File: src/rtl/fu_lsu_multi_pkg.sv
// Shared types and opcode constants for the multi-beat load/store unit.
// Optional pre/post-index forms are enabled by FU_LSU_WRITEBACK_EN.
package lsu_pkg;

  localparam logic [10:0] OPC_LDUR = 11'b11111000010;
  localparam logic [10:0] OPC_STUR = 11'b11111000000;
  // Pair family: inst[31:25]; inst[22] selects load, inst[24:23] the index form
  localparam logic [6:0]  OPC_PAIR = 7'b1010100;

  localparam logic [1:0] SGL_OFFSET = 2'b00;
  localparam logic [1:0] SGL_POST   = 2'b01;
  localparam logic [1:0] SGL_PRE    = 2'b11;
  localparam logic [1:0] PAIR_OFFSET = 2'b10;
  localparam logic [1:0] PAIR_POST   = 2'b01;
  localparam logic [1:0] PAIR_PRE    = 2'b11;

  typedef enum logic [1:0] {
    IDLE,
    REQ,
    RWAIT,
    DONE
  } state_t;

  typedef enum logic [1:0] {
    OFFSET,
    PRE,
    POST
  } addr_mode_t;

  // Sign-extended byte offset: imm9 for single accesses, imm7*8 for pairs.
  function automatic logic [63:0] lsu_offset(input logic [31:0] inst, input logic pair);
    if (pair) return {{54{inst[21]}}, inst[21:15], 3'b000};
    else      return {{55{inst[20]}}, inst[20:12]};
  endfunction

endpackage

File: src/rtl/fu_lsu_multi_if.sv
// Request/grant memory port between the load/store unit and memory.
interface fu_lsu_multi_if #(
  parameter int unsigned XLEN = 64
) ();
  logic            mem_req;
  logic            mem_we;
  logic [XLEN-1:0] mem_addr;
  logic [XLEN-1:0] mem_wdata;
  logic            mem_gnt;
  logic            mem_rvalid;
  logic [XLEN-1:0] mem_rdata;

  modport master (
    output mem_req, mem_we, mem_addr, mem_wdata,
    input  mem_gnt, mem_rvalid, mem_rdata
  );

  modport slave (
    input  mem_req, mem_we, mem_addr, mem_wdata,
    output mem_gnt, mem_rvalid, mem_rdata
  );
endinterface

File: src/rtl/fu_lsu_multi_decode.sv
// Combinational A64 decoder for LDUR/STUR and LDP/STP.
// Pre/post-index forms are recognised only with FU_LSU_WRITEBACK_EN.
module lsu_decode
  import lsu_pkg::*;
#(
  parameter int unsigned XLEN = 64
) (
  input  logic [31:0]     inst,
  output logic            is_load,
  output logic [1:0]      num_beats,
  output logic [XLEN-1:0] offset,
  output addr_mode_t      mode,
  output logic            supported
);

  logic        single;
  logic        pair;
  logic [63:0] off_full;
  logic        unused_bits;

  assign single      = (inst[31:21] == OPC_LDUR) || (inst[31:21] == OPC_STUR);
  assign pair        = (inst[31:25] == OPC_PAIR);
  assign off_full    = lsu_offset(inst, pair);
  assign offset      = off_full[XLEN-1:0];
  assign unused_bits = ^inst[9:0];

  always_comb begin
    is_load   = 1'b0;
    num_beats = 2'd1;
    mode      = OFFSET;
    supported = 1'b0;
    if (single) begin
      is_load = inst[22];
      case (inst[11:10])
        SGL_OFFSET: supported = 1'b1;
`ifdef FU_LSU_WRITEBACK_EN
        SGL_PRE: begin
          supported = 1'b1;
          mode      = PRE;
        end
        SGL_POST: begin
          supported = 1'b1;
          mode      = POST;
        end
`endif
        default: supported = 1'b0;
      endcase
    end else if (pair) begin
      is_load   = inst[22];
      num_beats = 2'd2;
      case (inst[24:23])
        PAIR_OFFSET: supported = 1'b1;
`ifdef FU_LSU_WRITEBACK_EN
        PAIR_PRE: begin
          supported = 1'b1;
          mode      = PRE;
        end
        PAIR_POST: begin
          supported = 1'b1;
          mode      = POST;
        end
`endif
        default: supported = 1'b0;
      endcase
    end
  end

endmodule

File: src/rtl/fu_lsu_multi.sv
// Load/store functional unit: single and paired accesses split into beats.
// FU_LSU_WRITEBACK_EN adds pre/post-index forms with base writeback on slot 2.
module fu_lsu_multi
  import lsu_pkg::*;
#(
  parameter int unsigned XLEN       = 64,
  parameter int unsigned INST_ID_W  = 8,
  parameter int unsigned PRN_W      = 7,
  parameter int unsigned NUM_OUT    = 3,
  parameter int unsigned BEAT_BYTES = 8
) (
  input  logic                     clk,
  input  logic                     rst,
  input  logic                     inst_valid,
  input  logic [31:0]              inst,
  input  logic [INST_ID_W-1:0]     inst_id,
  input  logic [3*XLEN-1:0]        op,
  input  logic [NUM_OUT*PRN_W-1:0] out_prn,
  input  logic [NUM_OUT-1:0]       out_prn_valid,
  output logic                     fu_ready,
  output logic                     fu_out_valid,
  output logic [INST_ID_W-1:0]     fu_out_inst_id,
  output logic [NUM_OUT*PRN_W-1:0] fu_out_prn,
  output logic [NUM_OUT-1:0]       fu_out_prn_valid,
  output logic [NUM_OUT*XLEN-1:0]  fu_out_data,
  output logic [NUM_OUT-1:0]       fu_out_data_valid,
  fu_lsu_multi_if.master           mem
);

  state_t                   state;
  logic                     beat;
  logic                     load_q;
  logic [1:0]               num_beats_q;
  logic [XLEN-1:0]          offset_q;
  addr_mode_t               mode_q;
  logic [INST_ID_W-1:0]     id_q;
  logic [3*XLEN-1:0]        op_q;
  logic [NUM_OUT*PRN_W-1:0] prn_q;
  logic [NUM_OUT-1:0]       prn_valid_q;
  logic [XLEN-1:0]          rdata_q [2];
`ifdef FU_LSU_WRITEBACK_EN
  logic                     wb_q;
`endif

  logic            d_is_load;
  logic [1:0]      d_num_beats;
  logic [XLEN-1:0] d_offset;
  addr_mode_t      d_mode;
  logic            d_supported;

  logic            accept;
  logic            last_beat;
  logic [XLEN-1:0] base;
  logic [XLEN-1:0] ea;

  lsu_decode #(.XLEN(XLEN)) u_decode (
    .inst      (inst),
    .is_load   (d_is_load),
    .num_beats (d_num_beats),
    .offset    (d_offset),
    .mode      (d_mode),
    .supported (d_supported)
  );

  assign fu_ready  = (state == IDLE) || (state == DONE);
  assign accept    = inst_valid && fu_ready;
  assign last_beat = beat || (num_beats_q == 2'd1);
  assign base      = op_q[XLEN-1:0];
  assign ea        = base + offset_q;

  assign mem.mem_req   = (state == REQ);
  assign mem.mem_we    = (state == REQ) && !load_q;
  assign mem.mem_addr  = ((mode_q == POST) ? base : ea) + (beat ? XLEN'(BEAT_BYTES) : '0);
  assign mem.mem_wdata = beat ? op_q[3*XLEN-1:2*XLEN] : op_q[2*XLEN-1:XLEN];

  // Decoded fields are latched instead of the raw encoding; the decoder
  // looks at the incoming instruction so the first beat starts right away.
  always_ff @(posedge clk) begin
    if (rst) begin
      state       <= IDLE;
      beat        <= 1'b0;
      load_q      <= 1'b0;
      num_beats_q <= 2'd1;
      offset_q    <= '0;
      mode_q      <= OFFSET;
      id_q        <= '0;
      op_q        <= '0;
      prn_q       <= '0;
      prn_valid_q <= '0;
      rdata_q[0]  <= '0;
      rdata_q[1]  <= '0;
`ifdef FU_LSU_WRITEBACK_EN
      wb_q        <= 1'b0;
`endif
    end else begin
      case (state)
        IDLE, DONE: begin
          if (accept) begin
            beat        <= 1'b0;
            load_q      <= d_supported && d_is_load;
            num_beats_q <= d_num_beats;
            offset_q    <= d_offset;
            mode_q      <= d_mode;
            id_q        <= inst_id;
            op_q        <= op;
            prn_q       <= out_prn;
            prn_valid_q <= out_prn_valid;
            rdata_q[0]  <= '0;
            rdata_q[1]  <= '0;
`ifdef FU_LSU_WRITEBACK_EN
            wb_q        <= d_supported && (d_mode != OFFSET);
`endif
            state       <= d_supported ? REQ : DONE;
          end else begin
            state <= IDLE;
          end
        end
        REQ: begin
          if (mem.mem_gnt) begin
            if (load_q) begin
              state <= RWAIT;
            end else if (last_beat) begin
              state <= DONE;
            end else begin
              beat  <= 1'b1;
              state <= REQ;
            end
          end
        end
        RWAIT: begin
          if (mem.mem_rvalid) begin
            rdata_q[beat] <= mem.mem_rdata;
            if (last_beat) begin
              state <= DONE;
            end else begin
              beat  <= 1'b1;
              state <= REQ;
            end
          end
        end
        default: state <= IDLE;
      endcase
    end
  end

  assign fu_out_valid     = (state == DONE);
  assign fu_out_inst_id   = id_q;
  assign fu_out_prn       = prn_q;
  assign fu_out_prn_valid = (state == DONE) ? prn_valid_q : '0;

  // Slot layout assumes NUM_OUT >= 3: 0/1 load beats, 2 base writeback.
  always_comb begin
    fu_out_data       = '0;
    fu_out_data_valid = '0;
    fu_out_data[0*XLEN +: XLEN] = rdata_q[0];
    fu_out_data[1*XLEN +: XLEN] = rdata_q[1];
`ifdef FU_LSU_WRITEBACK_EN
    fu_out_data[2*XLEN +: XLEN] = ea;
`endif
    if (state == DONE) begin
      fu_out_data_valid[0] = load_q && prn_valid_q[0];
      fu_out_data_valid[1] = load_q && (num_beats_q == 2'd2) && prn_valid_q[1];
`ifdef FU_LSU_WRITEBACK_EN
      fu_out_data_valid[2] = wb_q && prn_valid_q[2];
`endif
    end
  end

endmodule
File: src/flat_wrapper.sv
// flat-port wrapper written by rule: the top's interface ports become plain ports
module fu_lsu_multi_flat import lsu_pkg::*;
#(
  parameter int unsigned XLEN       = 64,
  parameter int unsigned INST_ID_W  = 8,
  parameter int unsigned PRN_W      = 7,
  parameter int unsigned NUM_OUT    = 3,
  parameter int unsigned BEAT_BYTES = 8
)
  (clk, rst, inst_valid, inst, inst_id, op, out_prn, out_prn_valid, fu_ready, fu_out_valid, fu_out_inst_id, fu_out_prn, fu_out_prn_valid, fu_out_data, fu_out_data_valid, mem_mem_req, mem_mem_we, mem_mem_addr, mem_mem_wdata, mem_mem_gnt, mem_mem_rvalid, mem_mem_rdata);
  fu_lsu_multi_if #(.XLEN(XLEN)) mem_i ();
  input  logic clk;
  input  logic rst;
  input  logic inst_valid;
  input  logic [31:0] inst;
  input  logic [INST_ID_W-1:0] inst_id;
  input  logic [3*XLEN-1:0] op;
  input  logic [NUM_OUT*PRN_W-1:0] out_prn;
  input  logic [NUM_OUT-1:0] out_prn_valid;
  output logic fu_ready;
  output logic fu_out_valid;
  output logic [INST_ID_W-1:0] fu_out_inst_id;
  output logic [NUM_OUT*PRN_W-1:0] fu_out_prn;
  output logic [NUM_OUT-1:0] fu_out_prn_valid;
  output logic [NUM_OUT*XLEN-1:0] fu_out_data;
  output logic [NUM_OUT-1:0] fu_out_data_valid;
  output wire logic [$bits(mem_i.mem_req)-1:0] mem_mem_req;
  output wire logic [$bits(mem_i.mem_we)-1:0] mem_mem_we;
  output wire logic [$bits(mem_i.mem_addr)-1:0] mem_mem_addr;
  output wire logic [$bits(mem_i.mem_wdata)-1:0] mem_mem_wdata;
  input wire logic [$bits(mem_i.mem_gnt)-1:0] mem_mem_gnt;
  input wire logic [$bits(mem_i.mem_rvalid)-1:0] mem_mem_rvalid;
  input wire logic [$bits(mem_i.mem_rdata)-1:0] mem_mem_rdata;
  assign mem_mem_req = mem_i.mem_req;
  assign mem_mem_we = mem_i.mem_we;
  assign mem_mem_addr = mem_i.mem_addr;
  assign mem_mem_wdata = mem_i.mem_wdata;
  assign mem_i.mem_gnt = mem_mem_gnt;
  assign mem_i.mem_rvalid = mem_mem_rvalid;
  assign mem_i.mem_rdata = mem_mem_rdata;
  fu_lsu_multi #(.XLEN(XLEN), .INST_ID_W(INST_ID_W), .PRN_W(PRN_W), .NUM_OUT(NUM_OUT), .BEAT_BYTES(BEAT_BYTES)) u_core (.clk(clk), .rst(rst), .inst_valid(inst_valid), .inst(inst), .inst_id(inst_id), .op(op), .out_prn(out_prn), .out_prn_valid(out_prn_valid), .fu_ready(fu_ready), .fu_out_valid(fu_out_valid), .fu_out_inst_id(fu_out_inst_id), .fu_out_prn(fu_out_prn), .fu_out_prn_valid(fu_out_prn_valid), .fu_out_data(fu_out_data), .fu_out_data_valid(fu_out_data_valid), .mem(mem_i));
endmodule
File: config.mk
export PLATFORM = ihp-sg13g2
export DESIGN_NAME = fu_lsu_multi_flat
export DESIGN_NICKNAME = d
export VERILOG_FILES = /design/src/rtl/fu_lsu_multi_pkg.sv /design/src/rtl/fu_lsu_multi_if.sv /design/src/rtl/fu_lsu_multi_decode.sv /design/src/rtl/fu_lsu_multi.sv /design/src/flat_wrapper.sv
export SDC_FILE = /design/constraint.sdc
export NUM_CORES = 1
export LEC_CHECK = 0
export BUFFER_PORTS_ARGS = -buffer_cell sg13g2_buf_4
export CAP_MARGIN = 30
export CELL_PAD_IN_SITES_DETAIL_PLACEMENT = 1
export CELL_PAD_IN_SITES_GLOBAL_PLACEMENT = 1
export CORE_ASPECT_RATIO = 0.5
export CORE_MARGIN = 20
export CORE_UTILIZATION = 30
export CTS_CLUSTER_SIZE = 7
export DETAILED_ROUTE_END_ITERATION = 10
export GPL_TIMING_DRIVEN = 0
export PLACE_DENSITY = 0.7
export SYNTH_ARGS = -nofsm -noshare
export SYNTH_HDL_FRONTEND = slang
export SYNTH_SLANG_ARGS = --single-unit
export TNS_END_PERCENT = 100
File: constraint.sdc
create_clock -name clk -period 5.6 [get_ports clk]
set_input_delay 0.56 -clock clk [delete_from_list [all_inputs] [get_ports clk]]
set_output_delay 0.56 -clock clk [all_outputs]
set_load 0.005 [all_outputs]
==> run_results.csv, run 1 <==
group,metric,value,unit
clocking,clock_sinks,368,
place,dp_cells,3423,
synth,ys_seq_elements,368,
critical_path,regToRegEndpoint,"u_core.fu_out_prn[3]",
critical_path,crit_path_end_kind,"primary output",
critical_path,worstPathArrival,3150,ps
clocking,cts.path.max_buffers,3,
worst_hold_path,min_to,"u_core.rdata_q[0][29]",
clocking,cts_buffers,62,
place,dp_hpwl,103000,um
sta,slew_violations,0,
critical_path,cp_slowest_stage_delay,270,ps
layout,multi_input_area,13300,sq um
pwr,power,9.96,mW
floorplan,die_y,284,um
synth,synthCells,2241,
critical_path,reg2reg_from,"u_core.state[1]",
grt,grt_max_degree,9,
synth,seq_area_frac_synth,50.6,%
sta,fin_tns_setup,0,ps
layout,nNetsFinal,3812,
synth,synth_warnings,1,
clocking,cts_setup_buffers,0,
floorplan,num_tap_cells,0,
place,dp_slack,2130,ps
status,outcome,"finished, final reports clean",
sta,max_slew_margin,83.6,%
detailed_routing,drt-total-wl,123000,um
layout,regArea,18000,sq um
worst_hold_path,hold_class,"flop to flop",
synth,syn_area_per_cell,15.9,sq um
sta,hold_viol,0,
synth,synth_cell_types,37,
grt,grt_pass1_vias,20400,
detailed_routing,viasPerCell,5.51,
layout,stdcell_count,3489,
clocking,htree_levels,3,
floorplan,ios,684,
pwr,internal_power,7.31,mW
grt,grt.overflow.total,0,
critical_path,worstPathRequired,5040,ps
sta,clock_skew,11.1,ps
pwr,irDropWorstVdd,6390,uV
layout,syn_to_final_growth,44.8,%
synth,synth_area_leaders,"dfrbpq_1, a22oi_1, inv_1, buf_1, mux2_1",
layout,final_layout_size_suffix_gt1_share,21.1,%
floorplan,core,116000,sq um
place,io_buffers,608,
sta,fin_ws,1890,ps
pwr,powerDensity,193,nW/um^2
sta,fin_crit_sh,66.3,%
sta,rsz0062_at_grt,"false",
layout,final_cell_mix,"buf_4, buf_1, dfrbpq_1, tiehi, inv_1",
critical_path,cp-startpoint,"u_core.offset_q[62]",
grt,antenna_found_initial,0,
place,place.gp.congestion,0.540,
critical_path,ff2ff_setup_slack,3010,ps
detailed_routing,antenna_left,0,
grt,gr-usage-all-layers,10.3,%
sta,layout_min_cycle_time,3710,ps
detailed_routing,drc_errors,0,
detailed_routing,wl_per_cell,35.2,um
clocking,cts_resized,0,
pwr,pwr-share-comb,30.8,%
detailed_routing,first_pass_iters,4,
sta,worst_pin_slew,412,ps
clocking,clock_latency,300,ps
critical_path,r2r.worst_path.cells,12,
layout,final_common_cell,"buf_4",
pwr,p_clk_share,25.9,%
job,drv_cap,0,
synth,synth_area_leader_cell,"dfrbpq_1",
detailed_routing,vias,19200,
critical_path,critPathSlowestCell,"buf_1",
sta,fmax,0.269,GHz
pwr,swShare,26.6,%
detailed_routing,drtIter0Drc,1095,
clocking,holdBufCountCts,0,
layout,fillCellCount,8062,
critical_path,worstSetupPathType,"flop to primary output",
pwr,seq_power_share,43.3,%
pwr,switching_power,2.65,mW
floorplan,dieArea,150000,sq um
synth,synthFlopType,"dfrbpq_1",
sta,setup_viol,0,
critical_path,crit_fanout,8,
sta,holdWs,288,ps
clocking,cts_tree,"done",
synth,synth.top_cell.area_share,50.6,%
grt,grt_pass1_wl,173000,um
floorplan,die_w,528,um
floorplan,rows,63,
synth,syn_area,35700,sq um
clocking,clk_pin_slew_worst_paths,30,ps
clocking,clock-root-buffer,"buf_16",
floorplan,start_util,30.7,%
critical_path,cp_cell_sequence,"buf_8 > buf_16 > buf_8 > buf_1 > buf_8 > buf_1 > buf_2 > buf_1 > nand2_1 > nor2_1 > a21oi_1 > and2_1 > a221oi_1 > a21oi_2 > a221oi_1 > xor2_1 > buf_4",
layout,n_antenna_cell,0,
pwr,leakage,4080,nW
worst_hold_path,worstHoldPathCells,2,
worst_hold_path,min-delay-start,"u_core.rdata_q[0][29]",
critical_path,start_kind,"flop",
sta,drv_fanout,0,
==> final cells by class <==
cell class | count | area share [%]
buffer | 295 | 4.88
clock buffer | 66 | 5.76
inverter | 328 | 3.46
sequential | 368 | 34.9
multi-input combinational | 1248 | 25.8
tie | 433 | 6.09
timing repair buffer | 751 | 19.1
==> Yosys cell counts, types with 29 or more instances <==
cell	n
nand2b_1	36
o21ai_1	184
xor2_1	29
and2_1	34
a22oi_1	251
inv_1	327
nand2_1	74
buf_1	241
dfrbpq_1	368
a21oi_1	47
nor2_1	90
nand3_1	162
xnor2_1	70
mux2_1	96
==> state kept, by name (all words and copies together) (netlist names) <==
signal and cells:
u_core.prn_valid_q 3, u_core.op_q 192, u_core.state 2, u_core.num_beats_q 2, u_core.offset_q 10, u_core.rdata_q 128
u_core.load_q 1, u_core.beat 1, u_core.fu_out_prn 21, u_core.fu_out_inst_id 8
==> cell families after synthesis <==
logic type,count (synthesis),share of synthesized area (%)
muxes,96,4.89
other,2,0.0407
and+or+nand+nor,541,13.7
buffers and inverters,623,12.1
AOI/OAI and AO/OA,512,14.7
DFF,368,50.6
xor gates and xnor gates,99,4.03
==> through the flow <==
stage | instance area [sq um] | util (%)
2_1_floorplan | 38800 | -
3_3_place_gp | 47600 | 41.0
3_5_place_dp | 48700 | 41.9
4_1_cts | 51600 | 44.5
5_1_grt | 51600 | 44.5
6_report | 51600 | 44.5
==> worst max-delay path: cells and delay by family (launching register included) <==
family	cells	cell delay, ps
buffers and inverters	9	1360
AOI/OAI and AO/OA	4	710
and+or+nand+nor	3	440
DFF	1	180
xor gates and xnor gates	1	140
==> power by group through the flow <==
stage	Clock, mW	Combinational (mW)	Sequential, mW
finish	2.58	3.07	4.31
global route	2.72	3.36	4.34
CTS	2.61	3.10	4.31
detailed placement	0	3.08	4.34
global placement	0	2.92	4.33
floorplan	0	1.54	4.30
==> layer usage <==
metal	vias up	wire length, um	track usage (%)
Metal4	2	3720	0.459
Metal1	9818	-	-
Metal5	-	36	0
Metal3	334	42300	13.2
Metal2	9072	76600	29.1
==> worst max-delay path by stage <==
stage / end / slack [ps] / cells past startpoint
6_report: mem_mem_addr[62] / 1890 / 17
5_1_grt: mem_mem_addr[62] / 1500 / 17
4_1_cts: mem_mem_addr[62] / 1760 / 17
3_5_place_dp: mem_mem_addr[62] / 2130 / 17
3_3_place_gp: mem_mem_addr[60] / 2760 / 13
2_1_floorplan: mem_mem_addr[53] / 3230 / 15
Note: power is estimated with default switching activity, not from simulation.
==> inputs of run 2 (changes only) <==
ABC_AREA = 1   (was unset)
PLACE_DENSITY = 0.74   (was 0.7)
clock period = 3.31 ns   (was 5.6 ns; I/O delays follow)
==> run_results.csv, run 2 <==
group,metric,value,unit
detailed_routing,vias,18500,
layout,syn_to_final_growth,47.2,%
synth,synth.top_cell.area_share,52.2,%
detailed_routing,drt-total-wl,116000,um
detailed_routing,drc_errors,0,
synth,ys_seq_elements,368,
floorplan,die_w,520,um
synth,syn_area_per_cell,14.9,sq um
layout,final_cell_mix,"buf_4, o21ai_1, nand2_1, tiehi, inv_1",
sta,drv_fanout,0,
sta,hold_viol,0,
critical_path,cp_slowest_stage_delay,190,ps
place,dp_hpwl,97400,um
clocking,cts_tree,"done",
synth,synthFlopType,"dfrbpq_1",
layout,final_common_cell,"buf_4",
layout,n_antenna_cell,0,
sta,clock_skew,7.93,ps
job,drv_cap,0,
place,dp_slack,53.7,ps
critical_path,reg2reg_from,"u_core.state[1]",
detailed_routing,wl_per_cell,32.3,um
sta,setup_viol,0,
clocking,clock-root-buffer,"buf_16",
critical_path,crit_path_end_kind,"primary output",
synth,synthCells,2315,
critical_path,worstSetupPathType,"flop to primary output",
critical_path,critPathCapture,"mem_mem_addr[59]",
place,place.gp.congestion,0.548,
synth,seq_area_frac_synth,52.2,%
layout,final_layout_size_suffix_gt1_share,22.1,%
floorplan,start_util,30.7,%
grt,grt_pass1_wl,161000,um
layout,top_register,"u_core.op_q",
grt,grt_max_degree,9,
layout,largest_register_ffs,192,
synth,synth_area_leaders,"dfrbpq_1, o21ai_1, nand2_1, inv_1, xnor2_1",
clocking,holdBufCountCts,0,
sta,slew_violations,0,
pwr,irDropWorstVdd,9510,uV
sta,fin_crit_sh,95.4,%
place,io_buffers,607,
sta,fmax,0.317,GHz
critical_path,worstPathArrival,2830,ps
sta,max_slew_margin,84.0,%
synth,synth_warnings,1,
place,place_area,47100,sq um
clocking,cts_buffers,62,
pwr,leakage,3860,nW
clocking,clock_sinks,368,
critical_path,r2r.worst_path.cells,13,
sta,fin_tns_setup,0,ps
pwr,powerDensity,308,nW/um^2
sta,rsz0062_at_grt,"true",
grt,grt.overflow.total,0,
critical_path,cp-startpoint,"u_core.offset_q[0]",
critical_path,critPathSlowestCell,"dfrbpq_2",
clocking,clock_latency,290,ps
synth,synth_cell_types,33,
detailed_routing,route.metal4.wl,2440,um
detailed_routing,first_pass_iters,5,
critical_path,crit_path_frequent_cell,"nand2_2",
status,outcome,"finished, final reports clean",
detailed_routing,dr_wl_metal3,41100,um
sta,worst_pin_slew,401,ps
layout,nNetsFinal,3912,
critical_path,worstPathRequired,2980,ps
worst_hold_path,hold_class,"primary input to flop",
detailed_routing,wl_metal2,72300,um
sta,layout_min_cycle_time,3160,ps
floorplan,ios,684,
detailed_routing,antenna_left,0,
detailed_routing,drtIter0Drc,913,
synth,synth_area_leader_cell,"dfrbpq_1",
sta,fin_ws,153,ps
critical_path,ff2ff_setup_slack,820,ps
floorplan,die_y,280,um
clocking,htree_levels,3,
critical_path,crit_fanout,4,
detailed_routing,viasPerCell,5.14,
floorplan,rows,62,
layout,stdcell_count,3589,
grt,gr-usage-all-layers,9.89,%
place,dp_cells,3445,
clocking,cts.path.max_buffers,3,
layout,fin_area,50800,sq um
clocking,clk_pin_slew_worst_paths,30,ps
sta,holdWs,205,ps
synth,yosys.cell_count.top_type,"nand2_1",
floorplan,num_tap_cells,0,
critical_path,regToRegEndpoint,"u_core.op_q[63]",
grt,antenna_found_initial,0,
floorplan,dieArea,145000,sq um
grt,grt_pass1_vias,19400,
synth,syn_area,34500,sq um
synth,synthTopCellsByCount,"nand2_1, o21ai_1, dfrbpq_1",
floorplan,core,112000,sq um
critical_path,start_kind,"flop",
==> run 2: what timing repair did <==
| action | CTS | global route |
|---|---|---|
| pin swaps | 3 | 20 |
| setup endpoints to repair | 17 | 22 |
| resized for setup | 8 | 34 |
| setup buffers | 38 | 52 |
==> run 2: cell families (layout without fill, tap and decap cells) <==
family | after synthesis | count (layout) | synth area share [%]
AND/OR/NAND/NOR | 707 | 707 | 16.2
AO/OA/AOI/OAI | 485 | 485 | 12.9
XOR/XNOR | 126 | 126 | 5.30
other | 2 | 433 | 0.0420
buffers and inverters | 563 | 1406 | 10.0
flip-flops | 368 | 368 | 52.2
multiplexers | 64 | 64 | 3.36
==> run 2: worst min path at each step <==
stage,from,end,cells past startpoint
6_report,op[40],u_core.op_q[40],3
5_1_grt,op[27],u_core.op_q[27],3
4_1_cts,op[36],u_core.op_q[36],3
3_3_place_gp,u_core.op_q[122],u_core.op_q[122],2
3_5_place_dp,u_core.op_q[121],u_core.op_q[121],2
2_1_floorplan,u_core.prn_valid_q[2],u_core.prn_valid_q[2],2
==> run 2: routing by layer <==
metal   GRT usage (%)  vias up  part of all wire [%]
Metal1              -     9557                     -
Metal3           13.1      267                    35
Metal5              0        -                0.0026
Metal4         0.0727        2                   2.1
Metal2           28.1     8636                    62
==> run 2: critical path: cells and delay by family, from the launching register on <==
kind	cells	cell delay [ps]
buffers and inverters	2	230
AO/OA/AOI/OAI	3	360
flip-flops	1	190
XOR/XNOR	1	120
AND/OR/NAND/NOR	27	1600
==> run 2: final cells by class <==
type / count / area [sq um]
inverters: 366 / 2010
plain buffers: 197 / 1450
clock buffers: 66 / 2970
repair buffers: 777 / 10100
multi-input cells: 1382 / 13100
tie cells: 433 / 3140
fillers: 7971 / 61500
flip-flops and latches: 368 / 18000
==> run 2: power breakdown <==
group | internal, mW | switching [mW] | total [mW]
Sequential | 7.01 | 0.249 | 7.26
Combinational | 1.86 | 2.17 | 4.03
Clock | 2.87 | 1.48 | 4.36
Total | 11.8 | 3.90 | 15.7
==> run 2: through the flow <==
step	util, %	total power, mW
final	45.2	15.7
after global placement	41.3	11.0
after global routing	45.2	16.3
after floorplan	-	9.05
after detailed placement	41.9	11.3
after CTS	44.8	15.7
==> inputs of run 3 (changes only) <==
PLACE_DENSITY = 0.72   (was 0.74)
SYNTH_HIERARCHICAL = 1   (was unset)
==> run_results.csv, run 3 <==
group,metric,value,unit
synth,synthCells,3130,
clocking,clock-root-buffer,"buf_16",
detailed_routing,antenna_left,0,
clocking,holdBufCountCts,0,
detailed_routing,route.metal4.wl,4950,um
layout,fillCellCount,10100,
floorplan,die_y,306,um
synth,syn_area_per_cell,13.5,sq um
synth,synthFlopType,"dfrbpq_1",
clocking,clock_sinks,424,
floorplan,start_util,30.6,%
detailed_routing,drt-total-wl,144000,um
critical_path,crit_path_frequent_cell,"nand2_2",
sta,fin_tns_setup,-63670,ps
clocking,clock_latency,320,ps
status,violations,"fanout limit, setup timing",
synth,seq_area_frac_synth,49.1,%
clocking,cts_buffers,78,
layout,nNetsFinal,4861,
layout,top_register,"u_core/op_q",
clocking,clk_pin_slew_worst_paths,20,ps
grt,grt.overflow.total,0,
synth,yosys.cell_count.top_type,"inv_1",
layout,final_util,43.6,%
synth,synth_area_leader_cell,"dfrbpq_1",
place,io_buffers,602,
critical_path,worstPathRequired,2980,ps
grt,grt_pass1_vias,25000,
layout,final_common_cell,"buf_4",
synth,synthMuxAreaShare,0,%
critical_path,cpLargestDelayFamily,"simple AND/OR/NAND/NOR gates",
job,drv_cap,0,
synth,synthTopCellsByCount,"inv_1, o21ai_1, nand2_1",
worst_hold_path,hold_class,"primary input to flop",
detailed_routing,drtIter0Drc,1559,
grt,gr-usage-all-layers,10.3,%
status,outcome,"finished, violations left",
critical_path,critPathSlowestCell,"nand4_1",
critical_path,worstSetupPathType,"flop to primary output",
floorplan,core,138000,sq um
place,place.gp.congestion,0.493,
sta,worst_pin_slew,378,ps
clocking,cts.path.max_buffers,3,
pwr,powerDensity,405,nW/um^2
critical_path,crit_path_end_kind,"primary output",
grt,grt_pass1_wl,204000,um
layout,final_layout_size_suffix_gt1_share,17.9,%
sta,layout_min_cycle_time,5650,ps
sta,slew_violations,0,
sta,fmax,0.177,GHz
sta,fin_crit_sh,171,%
critical_path,worstPathArrival,5320,ps
critical_path,ff2ff_setup_slack,760,ps
synth,synth_area_leaders,"dfrbpq_1, o21ai_1, a21oi_1, nand2_1, inv_1",
clocking,htree_levels,4,
layout,final_cell_mix,"buf_4, inv_1, o21ai_1, buf_1, nand2_1",
floorplan,rows,69,
layout,syn_to_final_growth,42.8,%
detailed_routing,wl_metal2,93300,um
layout,largestRegisters,"u_core/op_q (192), u_core/rdata_q (128), u_core/offset_q (64)",
floorplan,ios,684,
detailed_routing,first_pass_iters,5,
sta,hold_viol,0,
grt,antenna_found_initial,0,
synth,syn_area,42300,sq um
synth,ys_seq_elements,424,
layout,n_antenna_cell,0,
synth,synth_cell_types,30,
detailed_routing,viasPerCell,5.44,
sta,setup_viol,42,
floorplan,num_tap_cells,0,
synth,synth_compound_area_share,19.7,%
sta,fin_ws,-2340,ps
place,dp_hpwl,121000,um
pwr,leakage,4820,nW
critical_path,crit_buf_inv,3,
synth,synth_warnings,5,
detailed_routing,vias,24700,
floorplan,die_w,571,um
floorplan,dieArea,175000,sq um
critical_path,start_kind,"flop",
sta,max_slew_margin,84.9,%
layout,largest_register_ffs,192,
grt,grt_max_degree,17,
detailed_routing,highest_layer,"Metal5",
sta,clock_skew,6.79,ps
synth,yosys.area_share.simple,16.9,%
clocking,cts_tree,"done",
sta,rsz0062_at_grt,"true",
detailed_routing,wl_per_cell,31.8,um
sta,drv_fanout,1,
synth,synth_comb_area_leader,"compound AO/OA/AOI/OAI gates",
synth,synthXorXnorAreaFrac,2.67,%
critical_path,cp_slowest_stage_delay,220,ps
detailed_routing,dr_wl_metal3,46200,um
critical_path,crit_fanout,5,
synth,synth.top_cell.area_share,49.1,%
detailed_routing,drc_errors,0,
pwr,irDropWorstVdd,8570,uV
==> run 3: cell count changes after synthesis, moves of 64 or more <==
cell,previous run,this run
nand2_1,422,487
mux2_1,64,0
o21ai_1,420,508
nor2_1,132,197
a21oi_1,49,393
inv_1,363,515
buf_1,192,291
==> run 3: worst paths after layout <==
kind,endpoint,cells after the start,start
worst min-delay path,u_core/fu_out_prn[10],3,out_prn[10]
worst max register to register,u_core/fu_out_prn[2],15,u_core/state[1]
worst min register to register,u_core/rdata_q[1][25],2,u_core/rdata_q[1][25]
worst max-delay path,mem_mem_addr[63],45,u_core/op_q[0]
==> run 3: where the power goes <==
part / switching (mW) / internal, mW
combinational: 5.50 / 3.74
sequential: 0.672 / 9.22
clock: 1.76 / 3.58
total: 7.93 / 16.5
==> run 3: repair_timing <==
item / 4_1_cts / 5_1_grt
setup buffers: 47 / 91
endpoints found under the setup margin: 47 / 47
pin swaps: 19 / 40
resized for setup: 33 / 61
==> run 3: area by class of cell <==
class,count,area [sq um],area share [%]
tie cells,491,3560,5.90
repair buffers,839,10700,17.6
flip-flops and latches,424,20800,34.4
inverters,516,2820,4.67
plain buffers,292,2150,3.56
clock buffers,85,3720,6.16
multi-input cells,1894,16700,27.7
==> run 3: routing by layer <==
layer	GRT usage (%)	vias up
Metal5	0	-
Metal4	0.292	8
Metal3	12.1	532
Metal2	30.8	11700
Metal1	-	12500
==> run 3: per-stage QoR <==
step / setup WS, ps / instance area (sq um) / total power [mW] / instances / hold slack [ps]
2_1_floorplan: -1140 / 45900 / 14.3 / 3618 / 269
3_3_place_gp: -2370 / 54600 / 18.4 / 4220 / 282
4_1_cts: -2350 / 60000 / 24.5 / 4510 / 119
3_5_place_dp: -2760 / 55800 / 19.0 / 4378 / 284
6_report: -2340 / 60400 / 24.5 / 4541 / 174
5_1_grt: -2880 / 60400 / 25.9 / 4541 / 119
==> run 3: logic make-up after synthesis <==
family / after synthesis
DFF: 424
buffers and inverters: 809
other: 3
xor gates and xnor gates: 78
and+or+nand+nor: 903
AOI/OAI and AO/OA: 913
==> run 3: worst reg2reg max path, stage by stage, from the launching register on <==
cell	delay (ps)
dfrbpq_1	160
buf_1	110
inv_1	70
nor2_1	130
nor2_1	100
inv_1	60
o21ai_1	70
nor2b_1	140
inv_1	90
nor2_1	110
buf_1	230
buf_1	150
buf_1	260
buf_1	260
buf_1	320
a21oi_1	150
